<file path="src/rtl/i2s_rcvr.sv">
// I2S receiver: synchronizes bck/lrck/data into the clk domain and assembles MSB-first
// serial words into DATA_WIDTH-bit parallel samples, one data_out load per channel slot.
module i2s_rcvr #(
    parameter int unsigned DATA_WIDTH  = 24,
    parameter int unsigned SYNC_STAGES = 2
) (
    input  logic                  clk,
    input  logic                  reset_n,
    input  logic                  bck,
    input  logic                  lrck,
    input  logic                  data,
    output logic [DATA_WIDTH-1:0] data_out
);

    localparam int unsigned CntW = $clog2(DATA_WIDTH + 1);
    localparam logic [CntW-1:0] FullCnt = CntW'(DATA_WIDTH);
    localparam logic [CntW-1:0] LastCnt = CntW'(DATA_WIDTH - 1);

    typedef enum logic [1:0] {StIdle, StShift, StDone} state_e;

    logic [SYNC_STAGES-1:0] bck_sync_q, lrck_sync_q, data_sync_q;
    logic                   bck_prev_q, lrck_prev_q;
    logic                   bck_s, lrck_s, data_s;
    logic                   bck_rise, slot_start, shift_en, load;
    logic [DATA_WIDTH-1:0]  shift_q, data_out_q;
    logic [CntW-1:0]        bit_cnt_q;
    state_e                 state_q, state_d;

    assign bck_s  = bck_sync_q[SYNC_STAGES-1];
    assign lrck_s = lrck_sync_q[SYNC_STAGES-1];
    assign data_s = data_sync_q[SYNC_STAGES-1];

    assign bck_rise   = bck_s & ~bck_prev_q;
    assign slot_start = bck_rise & (lrck_s != lrck_prev_q);
    // The bit sampled on the slot-start edge is the previous word's trailing bit; never shifted.
    assign shift_en   = bck_rise & ~slot_start & (state_q == StShift) & (bit_cnt_q < FullCnt);

    always_ff @(posedge clk or negedge reset_n) begin
        if (!reset_n) begin
            bck_sync_q  <= '0;
            lrck_sync_q <= '0;
            data_sync_q <= '0;
            bck_prev_q  <= 1'b0;
        end else begin
            bck_sync_q  <= {bck_sync_q[SYNC_STAGES-2:0], bck};
            lrck_sync_q <= {lrck_sync_q[SYNC_STAGES-2:0], lrck};
            data_sync_q <= {data_sync_q[SYNC_STAGES-2:0], data};
            bck_prev_q  <= bck_s;
        end
    end

    always_ff @(posedge clk or negedge reset_n) begin
        if (!reset_n) begin
            lrck_prev_q <= 1'b0;
            bit_cnt_q   <= '0;
            shift_q     <= '0;
            data_out_q  <= '0;
        end else begin
            if (bck_rise) begin
                lrck_prev_q <= lrck_s;
            end
            if (slot_start) begin
                bit_cnt_q <= '0;
                shift_q   <= '0;
            end else if (shift_en) begin
                bit_cnt_q <= bit_cnt_q + CntW'(1);
                shift_q   <= {shift_q[DATA_WIDTH-2:0], data_s};
            end
            if (load) begin
                data_out_q <= shift_q;
            end
        end
    end

    always_ff @(posedge clk or negedge reset_n) begin
        if (!reset_n) begin
            state_q <= StIdle;
        end else begin
            state_q <= state_d;
        end
    end

    // Idle doubles as the post-load wait: trailing bits of a long slot are ignored there.
    always_comb begin
        state_d = state_q;
        if (slot_start) begin
            state_d = StShift;
        end else begin
            unique case (state_q)
                StShift: if (shift_en && bit_cnt_q == LastCnt) state_d = StDone;
                StDone:  state_d = StIdle;
                default: ;
            endcase
        end
    end

    always_comb begin
        load = (state_q == StDone);
    end

    assign data_out = data_out_q;

endmodule

</file>
<file path="config.mk">
export PLATFORM = ihp-sg13g2
export DESIGN_NAME = i2s_rcvr
export DESIGN_NICKNAME = d
export VERILOG_FILES = /design/src/rtl/i2s_rcvr.sv
export SDC_FILE = /design/constraint.sdc
export NUM_CORES = 1
export LEC_CHECK = 0
export ABC_AREA = 1
export ABC_CLOCK_PERIOD_IN_PS = 1000
export BUFFER_PORTS_ARGS = -buffer_cell sg13g2_buf_4
export CAP_MARGIN = 20
export CELL_PAD_IN_SITES_DETAIL_PLACEMENT = 1
export CELL_PAD_IN_SITES_GLOBAL_PLACEMENT = 1
export CORE_MARGIN = 17
export CORE_UTILIZATION = 47
export CTS_CLUSTER_SIZE = 8
export DETAILED_ROUTE_END_ITERATION = 10
export PLACE_DENSITY_LB_ADDON = 0.1
export SLEW_MARGIN = 15
export SYNTH_ARGS = -nofsm -noshare
export SYNTH_HDL_FRONTEND = slang
export SYNTH_SLANG_ARGS = --single-unit
</file>
<file path="constraint.sdc">
create_clock -name clk -period 1 [get_ports clk]
set_input_delay 0.25 -clock clk [delete_from_list [all_inputs] [get_ports clk]]
set_output_delay 0.25 -clock clk [all_outputs]
set_load 0.005 [all_outputs]
</file>
==> results of run 1 <==
## stage by stage
stage	hold WS [ns]	setup slack [ns]	setup TNS [ns]	area (sq um)	total power, uW
floorplan	0.184	0.206	0	4640	3720
global placement	0.185	0.0810	0	5210	3810
detailed placement	0.186	0.0493	0	5210	3820
CTS	0.173	0.0407	0	5660	5730
global route	0.161	-0.0151	-0.0396	5700	5880
finish	0.187	0.0382	0	5700	5690
## area by class of cell
| cell class | instances | area share (%) |
|---|---|---|
| flip-flops and latches | 63 | 54.2 |
| multi-input cells | 134 | 20.6 |
| repair buffers | 67 | 15.1 |
| clock buffers | 17 | 6.88 |
| inverters | 32 | 3.09 |
| clock inverters | 1 | 0.0956 |
## routing by layer
layer   track usage, %  part of all wire [%]
Metal2            17.0                    58
Metal3            9.88                    42
Metal4               0                 0.026
Metal5               0                     0
## power by group
part | switching (uW) | internal [uW] | total (uW)
Sequential | 37.7 | 3510 | 3550
Combinational | 141 | 111 | 252
Clock | 682 | 1210 | 1890
## worst max-delay path by stage
stage	end	start	slack (ns)	cells past startpoint
after global routing	shift_q[7]	bit_cnt_q[3]	-0.02	7
after CTS	shift_q[13]	bck_sync_q[1]	0.04	6
final	state_q[1]	state_q[1]	0.04	7
after global placement	shift_q[9]	state_q[1]	0.08	7
after detailed placement	shift_q[13]	state_q[1]	0.05	7
after floorplan	shift_q[18]	bck_prev_q	0.21	7
## kinds of logic after synthesis
group	synth area share [%]
multiplexers	0.391
AO/OA/AOI/OAI	10.6
buffers and inverters	8.21
flip-flops	66.5
AND/OR/NAND/NOR	14.3
## Yosys cell counts
master	number	area, sq um
sg13g2_o21ai_1	50	454
sg13g2_inv_1	31	169
sg13g2_buf_1	4	29.0
sg13g2_nand2_1	33	240
sg13g2_dfrbpq_1	63	3090
sg13g2_mux2_1	1	18.1
sg13g2_buf_2	5	45.4
sg13g2_nand3_1	25	227
sg13g2_nand2b_1	1	9.07
sg13g2_buf_8	3	70.8
sg13g2_nand2b_2	1	14.5
sg13g2_inv_2	1	7.26
sg13g2_nor3_1	2	18.1
sg13g2_nand4_1	1	10.9
sg13g2_nor2_1	8	58.1
sg13g2_nor2_2	1	10.9
sg13g2_nand2_2	4	43.5
sg13g2_nor2b_1	2	18.1
sg13g2_nor3_2	1	16.3
sg13g2_a21oi_1	4	36.3
sg13g2_buf_4	1	14.5
sg13g2_buf_16	1	45.4
## state kept, by name, indices dropped and copies added, names as in the netlist
| register | cells |
|---|---|
| lrck_sync_q | 2 |
| data_sync_q | 2 |
| state_q | 2 |
| lrck_prev_q | 1 |
| bck_prev_q | 1 |
| shift_q | 24 |
| bck_sync_q | 2 |
| bit_cnt_q | 5 |
| data_out | 24 |
## what timing repair did
action,CTS,global route
endpoints found under the hold margin,3,0
setup buffers,0,1
resized for setup,0,6
hold buffers,3,0
endpoints found under the setup margin,0,20
## worst reg2reg max path: cells and delay by family, from the launching register on
family / cells / stage delay (ns)
buf+inv: 3 / 0.27
simple gates: 3 / 0.31
flops: 1 / 0.18
compound gates: 1 / 0.08
==> flow_summary.yaml, run 1 <==
status:
  status: "finished with violations"
  failed_checks: "fanout limit"
layout:
  finalNonFillerCells: 314
  final_net_count: 320
  antenna_diodes: 0
  mostFrequentLayoutCells: "sg13g2_dfrbpq_1 (63), sg13g2_o21ai_1 (50), sg13g2_nand2_1 (33)"
  drive_gt1_share_pct: 24.2
  num-fill-cells: 581
  layout.area.seq_sq_um: 3090
  mostFrequentLayoutCell: "sg13g2_dfrbpq_1"
  postLayoutCoreUtil_pct: 61.0
  area_used_by_multi_input_combinational_logic_sq_um: 1170
  area_growth_syn_to_layout_pct: 22.7
place:
  routabilityCongestion: 0.456
  hpwlAfterDp_mm: 5.63
  port-buffer-count: 28
  cell_count_post_placement: 292
logic_synthesis:
  post_synthesis_register_bit_count: 63
  seq_area_frac_synth_pct: 66.5
  synth.distinct_cells: 22
  synth_cells: 243
  mappedNetlistNets: 248
  post_synth_instance_area_sq_um: 4640
  ys.warnings.count: 1
  post_synth.cell_area_avg_sq_um: 19.1
global_routing:
  global_route.usage.total_pct: 6.52
  wire_length_of_the_first_global_routing_pass_mm: 12.8
  grt_overflow: 0
  grt_start_max_net_pins: 17
  grt_pass1_vias: 2035
  antenna_found_initial: 0
floorplan:
  die_area_sq_um: 17800
  ioPinCount: 29
  taps_inserted: 0
  die_x_um: 133
  die_span_y_um: 133
  placeableCoreArea_sq_um: 9340
  start_util_pct: 49.7
  rows: 25
clock_tree:
  ctsHtreeMaxLevel: 4
  cts_tree: "built"
  worst_skew_pair.late_latency_ns: 0.33
  cts_inserted_buffers: 17
  register_clock_pin_slew_on_the_reported_worst_setup_and_hold_paths_ns: 0.03
  root_buffer: "sg13g2_buf_4"
  cts.sink_count: 63
  clk_path_buf_depth: 2
route:
  vias_per_cell: 5.88
  dr_total_vias: 1845
  initialDrtViolationCount: 80
  detail_route.first_pass.iterations: 3
  avgRoutedWirePerCell_um: 24.2
  ant_nets: 0
  drt-metal2-wl_mm: 4.44
  drc: 0
  wl_metal4_um: 2
  route.metal3.wl_mm: 3.16
  totalWireLength_mm: 7.61
hold_path:
  worstHoldPathType: "in -> async"
worst_setup_path:
  critical_path_buf_inv_count: 3
  crit-reg2reg-launch: "state_q[1]"
  setup.reg_to_reg.worst_slack_ns: 0.04
  worstSetupStartpointType: "register"
  worst_path_arrival_time_ns: 1.17
  reg2reg_depth: 7
  crit_required_ns: 1.20
  path_delay_family: "simple AND/OR/NAND/NOR gates"
  cpMaxStageDelayCell: "sg13g2_dfrbpq_1"
  cpPeakStageDelay_ns: 0.18
  end_kind: "register"
  regToRegEndpoint: "state_q[1]"
  worstSetupPathType: "reg -> reg"
  crit_chain: "inv_1 -> nand2_2 -> nor3_2 -> buf_8 -> buf_2 -> nand2_1 -> a21oi_1"
  critPathMaxFanout: 7
timing:
  fanout_violations: 1
  final.period_utilization_pct: 96.2
  tightestPinTransition_ns: 0.230
  fin_worst_skew_ns: 0.00253
  final-hold-violation-count: 0
  maxClockFrequency_mhz: 1040
  final-setup-viol-count: 0
  setup_repair_after_global_routing_missed_its_margin: "yes"
  drv_slew: 0
  worst_slew_margin_rel_pct: 90.8
  finalWorstPathRequiredPeriod_ns: 0.962
run:
  cap_violations: 0
power_and_ir_drop:
  cellPowerDensity_nw_per_um2: 999
  power.ir.vdd_worst_uv: 6270
  p_leak_uw: 0.238
Power figures use the tool's default switching activity.
==> run 2, diff against run 1 <==
- ABC_AREA: 1 -> 0
- CELL_PAD_IN_SITES_GLOBAL_PLACEMENT: 1 -> 2
- CORE_UTILIZATION: 47 -> 41
- SKIP_LAST_GASP: default -> 1
==> run 2 against run 1 <==
  * The run still ends with fanout limit unresolved
  * Critical path depth fell by 1
  * Clock power barely moved
  * Hold slack got worse by 0.065 ns
  * Via count fell by 9.6%
  * Clock-buffer cell count did not move
  * Global-route usage fell by 0.95 points
  * Critical endpoint is now bit_cnt_q[2]
  * Largest cell class unchanged
  * Highest routed layer unchanged
==> flow_summary.yaml, run 2 <==
status:
  status: "finished with violations"
  failed_checks: "fanout limit"
clock_tree:
  worst_skew_pair.late_latency_ns: 0.33
  cts_inserted_buffers: 17
  cts_tree: "built"
  clk_path_buf_depth: 2
  register_clock_pin_slew_on_the_reported_worst_setup_and_hold_paths_ns: 0.03
  ctsHtreeMaxLevel: 4
  root_buffer: "sg13g2_buf_4"
  cts.sink_count: 63
floorplan:
  rows: 27
  ioPinCount: 29
  taps_inserted: 0
  start_util_pct: 42.8
  die_span_y_um: 140
  die_area_sq_um: 19600
  die_x_um: 140
  placeableCoreArea_sq_um: 10800
global_routing:
  grt_start_max_net_pins: 17
  antenna_found_initial: 0
  grt_overflow: 0
  grt_pass1_vias: 1851
  global_route.usage.total_pct: 5.57
  wire_length_of_the_first_global_routing_pass_mm: 11.9
power_and_ir_drop:
  power.ir.vdd_worst_uv: 6680
  cellPowerDensity_nw_per_um2: 1000
  p_leak_uw: 0.337
  finalPower_uw: 5730
logic_synthesis:
  netlist.top_cell.by_area: "sg13g2_dfrbpq_1"
  post_synthesis_register_bit_count: 63
  mappedNetlistNets: 211
  post_synth.cell_area_avg_sq_um: 22.4
  ys.warnings.count: 1
  synth_area_leaders: "sg13g2_dfrbpq_1 (67%), sg13g2_mux2_1 (10%), sg13g2_nand2_1 (7.9%)"
  post-synth-top-count-cell: "sg13g2_dfrbpq_1"
  post_synth_instance_area_sq_um: 4620
  yosysTopAreaCellShare_pct: 66.8
  leading_post_synthesis_cells_by_instance_count: "sg13g2_dfrbpq_1 (63), sg13g2_nand2_1 (50), sg13g2_a21oi_1 (27)"
  synth_cells: 206
  seq_area_frac_synth_pct: 66.8
  synth.distinct_cells: 25
  ys.flop_type: "sg13g2_dfrbpq_1"
timing:
  drv_slew: 0
  setup_tns_ns: 0
  fin_worst_skew_ns: 0.00220
  tightestPinTransition_ns: 0.244
  post-route-worst-setup-slack_ns: 0.0621
  maxClockFrequency_mhz: 1070
  setup_repair_after_global_routing_missed_its_margin: "yes"
  fanout_violations: 1
  worst_slew_margin_rel_pct: 90.3
  final-hold-violation-count: 0
  finalWorstPathRequiredPeriod_ns: 0.938
  final.period_utilization_pct: 93.8
  holdWs_ns: 0.122
  final-setup-viol-count: 0
route:
  vias_per_cell: 5.93
  ant_nets: 0
  initialDrtViolationCount: 95
  dr_total_vias: 1667
  detail_route.first_pass.iterations: 4
  totalWireLength_mm: 7.23
  avgRoutedWirePerCell_um: 25.7
  drc: 0
run:
  cap_violations: 0
place:
  routabilityCongestion: 0.464
  port-buffer-count: 28
  place_ws_ns: -0.0172
  hpwlAfterDp_mm: 5.32
layout:
  area_growth_syn_to_layout_pct: 23.5
  final_net_count: 287
  mostFrequentLayoutCell: "sg13g2_dfrbpq_1"
  antenna_diodes: 0
  drive_gt1_share_pct: 24.6
  postLayoutCoreUtil_pct: 52.9
  mostFrequentLayoutCells: "sg13g2_dfrbpq_1 (61), sg13g2_nand2_1 (50), sg13g2_buf_4 (34)"
worst_setup_path:
  worstSetupStartpointType: "register"
  setup.reg_to_reg.worst_slack_ns: 0.06
  worst_path_arrival_time_ns: 1.15
  worstSetupPathType: "reg -> reg"
  crit_required_ns: 1.21
  end_kind: "register"
  critPathMaxFanout: 8
hold_path:
  worstHoldPathType: "in -> async"
==> run 2: what timing repair did <==
action,CTS,global route
resized for setup,2,8
gates cloned,0,0
endpoints found under the setup margin,22,27
hold buffers,3,0
pin swaps,1,5
setup buffers,1,6
hold endpoints to repair,3,0
==> run 2: logic make-up (layout without fill, tap and decap cells) <==
logic type / Yosys count / in the layout / synth area share (%)
DFF: 63 / 63 / 66.8
muxes: 26 / 26 / 10.2
xor gates and xnor gates: 2 / 2 / 0.629
and+or+nand+nor: 70 / 70 / 12.0
AOI/OAI and AO/OA: 30 / 30 / 5.97
buffers and inverters: 15 / 90 / 4.32
==> run 2: where the power goes <==
group / switching, uW / internal (uW)
clock network: 673 / 1210
registers: 59.0 / 3540
logic: 125 / 122
total: 858 / 4870
==> run 2: critical path, stage by stage, from the launching register on <==
cell	delay [ns]
sg13g2_dfrbpq_2	0.18
sg13g2_nor2b_2	0.13
sg13g2_nand3_1	0.13
sg13g2_buf_4	0.13
sg13g2_buf_1	0.07
sg13g2_o21ai_1	0.09
sg13g2_a21oi_1	0.08
==> run 2: worst paths after layout <==
check	start	endpoint	depth (start not counted)
hold reg to reg	lrck_sync_q[0]	lrck_sync_q[1]	0
hold / removal	reset_n	lrck_sync_q[0]	1
min in group clk	lrck_sync_q[0]	lrck_sync_q[1]	0
setup reg to reg	bck_sync_q[1]	bit_cnt_q[2]	6
setup / recovery	bck_sync_q[1]	bit_cnt_q[2]	6
max in group asynchronous	reset_n	data_out[2]	3
==> run 2: layout make-up <==
type	instances	area (sq um)
Clock buffer	17	392
Clock inverter	1	5.44
Fill cell	661	5080
Inverter	3	16.3
Multi-Input combinational cell	128	1340
Sequential cell	63	3090
Timing Repair Buffer	69	862
==> run 2: stage by stage <==
stage | std cells | area (sq um)
after floorplan | 206 | 4620
after global routing | 281 | 5700
after global placement | 253 | 5180
after detailed placement | 253 | 5180
final | 281 | 5700
after CTS | 275 | 5630
==> run 2: metal layers <==
metal / vias up / wire [um] / global-route usage (%)
Metal5: - / 0 / 0
Metal4: 0 / 42 / 0
Metal3: 16 / 3060 / 8.20
Metal2: 753 / 4120 / 14.9
Metal1: 898 / - / -
==> run 3, diff against run 2 <==
- BUFFER_PORTS_ARGS: -buffer_cell sg13g2_buf_4 -> default
- CORE_UTILIZATION: 41 -> 44
- DONT_BUFFER_PORTS: default -> 1
- MAX_ROUTING_LAYER: default -> Metal4
==> run 3 against run 2 <==
  * The run still ends with fanout limit unresolved
  * Clock power is essentially flat
  * Total power fell by 1.1%
  * First-iteration DRC count fell by 12%
  * Via count down 8.1%
  * Worst setup slack got worse by 0.0026 ns
  * Sequential share of layout area up 5.5 points
  * Flip-flop and latch count did not move
  * Core utilization shrank 1.2 points
  * Maximum frequency decreased by 0.27%
  * Critical path type unchanged
==> flow_summary.yaml, run 3 (same netlist as run 2, synthesis figures left out) <==
timing:
  maxClockFrequency_mhz: 1060
  post-route-worst-setup-slack_ns: 0.0595
  final.period_utilization_pct: 94.0
  drv_slew: 0
  holdWs_ns: 0.0221
  setup_repair_after_global_routing_missed_its_margin: "no"
  fin_worst_skew_ns: 0.00487
  final-setup-viol-count: 0
  final-hold-violation-count: 0
  fanout_violations: 1
  worst_slew_margin_rel_pct: 92.4
  finalWorstPathRequiredPeriod_ns: 0.940
  tightestPinTransition_ns: 0.190
layout:
  area_used_by_multi_input_combinational_logic_sq_um: 1350
  final_net_count: 245
  mostFrequentLayoutCell: "sg13g2_dfrbpq_1"
  postLayoutCoreUtil_pct: 51.7
  final_cell_area_sq_um: 5170
  layout.area.seq_sq_um: 3090
  area_growth_syn_to_layout_pct: 12.1
  antenna_diodes: 0
  num-fill-cells: 603
  mostFrequentLayoutCells: "sg13g2_dfrbpq_1 (62), sg13g2_nand2_1 (50), sg13g2_a21oi_1 (27)"
  drive_gt1_share_pct: 16.7
route:
  route.metal3.wl_mm: 3.03
  initialDrtViolationCount: 84
  totalWireLength_mm: 6.82
  drt-metal2-wl_mm: 3.77
  detail_route.first_pass.iterations: 4
  avgRoutedWirePerCell_um: 28.5
  drc: 0
  dr_total_vias: 1532
  ant_nets: 0
  vias_per_cell: 6.41
  wl_metal4_um: 23
power_and_ir_drop:
  share_clk_of_total_power_pct: 33.1
  cellPowerDensity_nw_per_um2: 1090
  p_leak_uw: 0.316
  seq_power_share_pct: 63.7
  power_report.internal_total_uw: 4840
  power_switching_uw: 817
  swShare_pct: 14.4
  power.ir.vdd_worst_uv: 9490
  power.combinational.fraction_pct: 3.3
global_routing:
  metal4_usage_pct: 0
  global_route.usage.total_pct: 7.81
  wire_length_of_the_first_global_routing_pass_mm: 11.1
  grt_pass1_vias: 1693
  grtUsagemetal3_pct: 8.97
  grt-busiest-layer: "Metal2"
  antenna_found_initial: 0
  global_route.usage.metal2_pct: 14.1
  grt_start_max_net_pins: 64
  grt_overflow: 0
clock_tree:
  ctsHtreeMaxLevel: 4
  register_clock_pin_slew_on_the_reported_worst_setup_and_hold_paths_ns: 0.03
  cts.sink_count: 63
  cts_tree: "built"
  cts_inserted_buffers: 17
  root_buffer: "sg13g2_buf_4"
  worst_skew_pair.late_latency_ns: 0.33
  clk_path_buf_depth: 2
hold_path:
  worstHoldPathType: "in -> async"
worst_setup_path:
  worstSetupStartpoint: "bck_sync_q[1]"
  worst_setup_path_endpoint: "bit_cnt_q[3]"
  crit_required_ns: 1.21
  worst_path_arrival_time_ns: 1.15
  end_kind: "register"
  worstSetupPathType: "reg -> reg"
  worstSetupStartpointType: "register"
  critPathMaxFanout: 5
  regToRegEndpoint: "bit_cnt_q[3]"
  cpPeakStageDelay_ns: 0.18
  crit_chain: "nor2b_2 -> nand3_1 -> buf_2 -> nor2_2 -> mux2_1"
  setup.reg_to_reg.worst_slack_ns: 0.06
  cpMaxStageDelayCell: "sg13g2_dfrbpq_2"
  crit-reg2reg-launch: "bck_sync_q[1]"
  reg2reg_depth: 5
place:
  port-buffer-count: 0
  routabilityCongestion: 0.571
  place_ws_ns: -0.0216
  dpl_cell_area_sq_um: 4610
  hpwlAfterDp_mm: 4.57
status:
  failed_checks: "fanout limit"
  status: "finished with violations"
floorplan:
  start_util_pct: 46.2
  ioPinCount: 29
  die_area_sq_um: 18600
  die_span_y_um: 136
  taps_inserted: 0
  rows: 26
  placeableCoreArea_sq_um: 10000
  die_x_um: 136
run:
  cap_violations: 0
## run 3: per-layer routing
metal | share of wire, % | vias up
Metal3 | 44 | 6
Metal4 | 0.34 | 0
Metal2 | 55 | 719
Metal1 | - | 807
Metal5 | 0 | -
## run 3: worst min-delay path by stage
stage	from	endpoint	slack, ns	depth (start not counted)
floorplan	bck_sync_q[0]	bck_sync_q[1]	0.18	0
global placement	lrck_sync_q[0]	lrck_sync_q[1]	0.18	0
detailed placement	data_sync_q[0]	data_sync_q[1]	0.19	0
CTS	reset_n	data_out[21]	0.02	0
global route	reset_n	data_out[21]	0.002	0
finish	reset_n	data_out[21]	0.02	0
## run 3: cell type report
| type | instances | area share, % |
|---|---|---|
| clock buffers | 17 | 7.57 |
| clock inverters | 1 | 0.105 |
| inverters | 3 | 0.316 |
| multi-input cells | 128 | 26.1 |
| flip-flops and latches | 63 | 59.7 |
| repair buffers | 27 | 6.28 |
## run 3: power groups by stage
stage / combinational (uW) / sequential (uW) / clock [uW]
detailed placement: 164 / 3630 / 0
global route: 209 / 3610 / 2020
floorplan: 136 / 3610 / 0
finish: 185 / 3600 / 1870
global placement: 151 / 3620 / 0
CTS: 169 / 3600 / 1920
## run 3: worst max-delay path, delay by kind of cell (launching register included)
kind,cells,cell delay (ns)
flip-flops,1,0.18
multiplexers,1,0.18
buffers and inverters,1,0.12
AND/OR/NAND/NOR,3,0.34
## run 3: repair_timing
| action | in CTS | in global routing |
|---|---|---|
| setup buffers | 0 | 6 |
| pin swaps | 0 | 2 |
| endpoints found under the hold margin | 3 | 1 |
| hold buffers | 3 | 1 |
| gates resized for setup | 0 | 15 |
| cloned | 0 | 0 |
| setup endpoints to repair | 12 | 28 |
## run 3: stage by stage
step	TNS [ns]	cells	total power, uW
after floorplan	0	206	3750
after CTS	-0.0877	232	5690
after global placement	0	211	3780
after global routing	0	239	5840
after detailed placement	-0.131	211	3800
final	0	239	5660
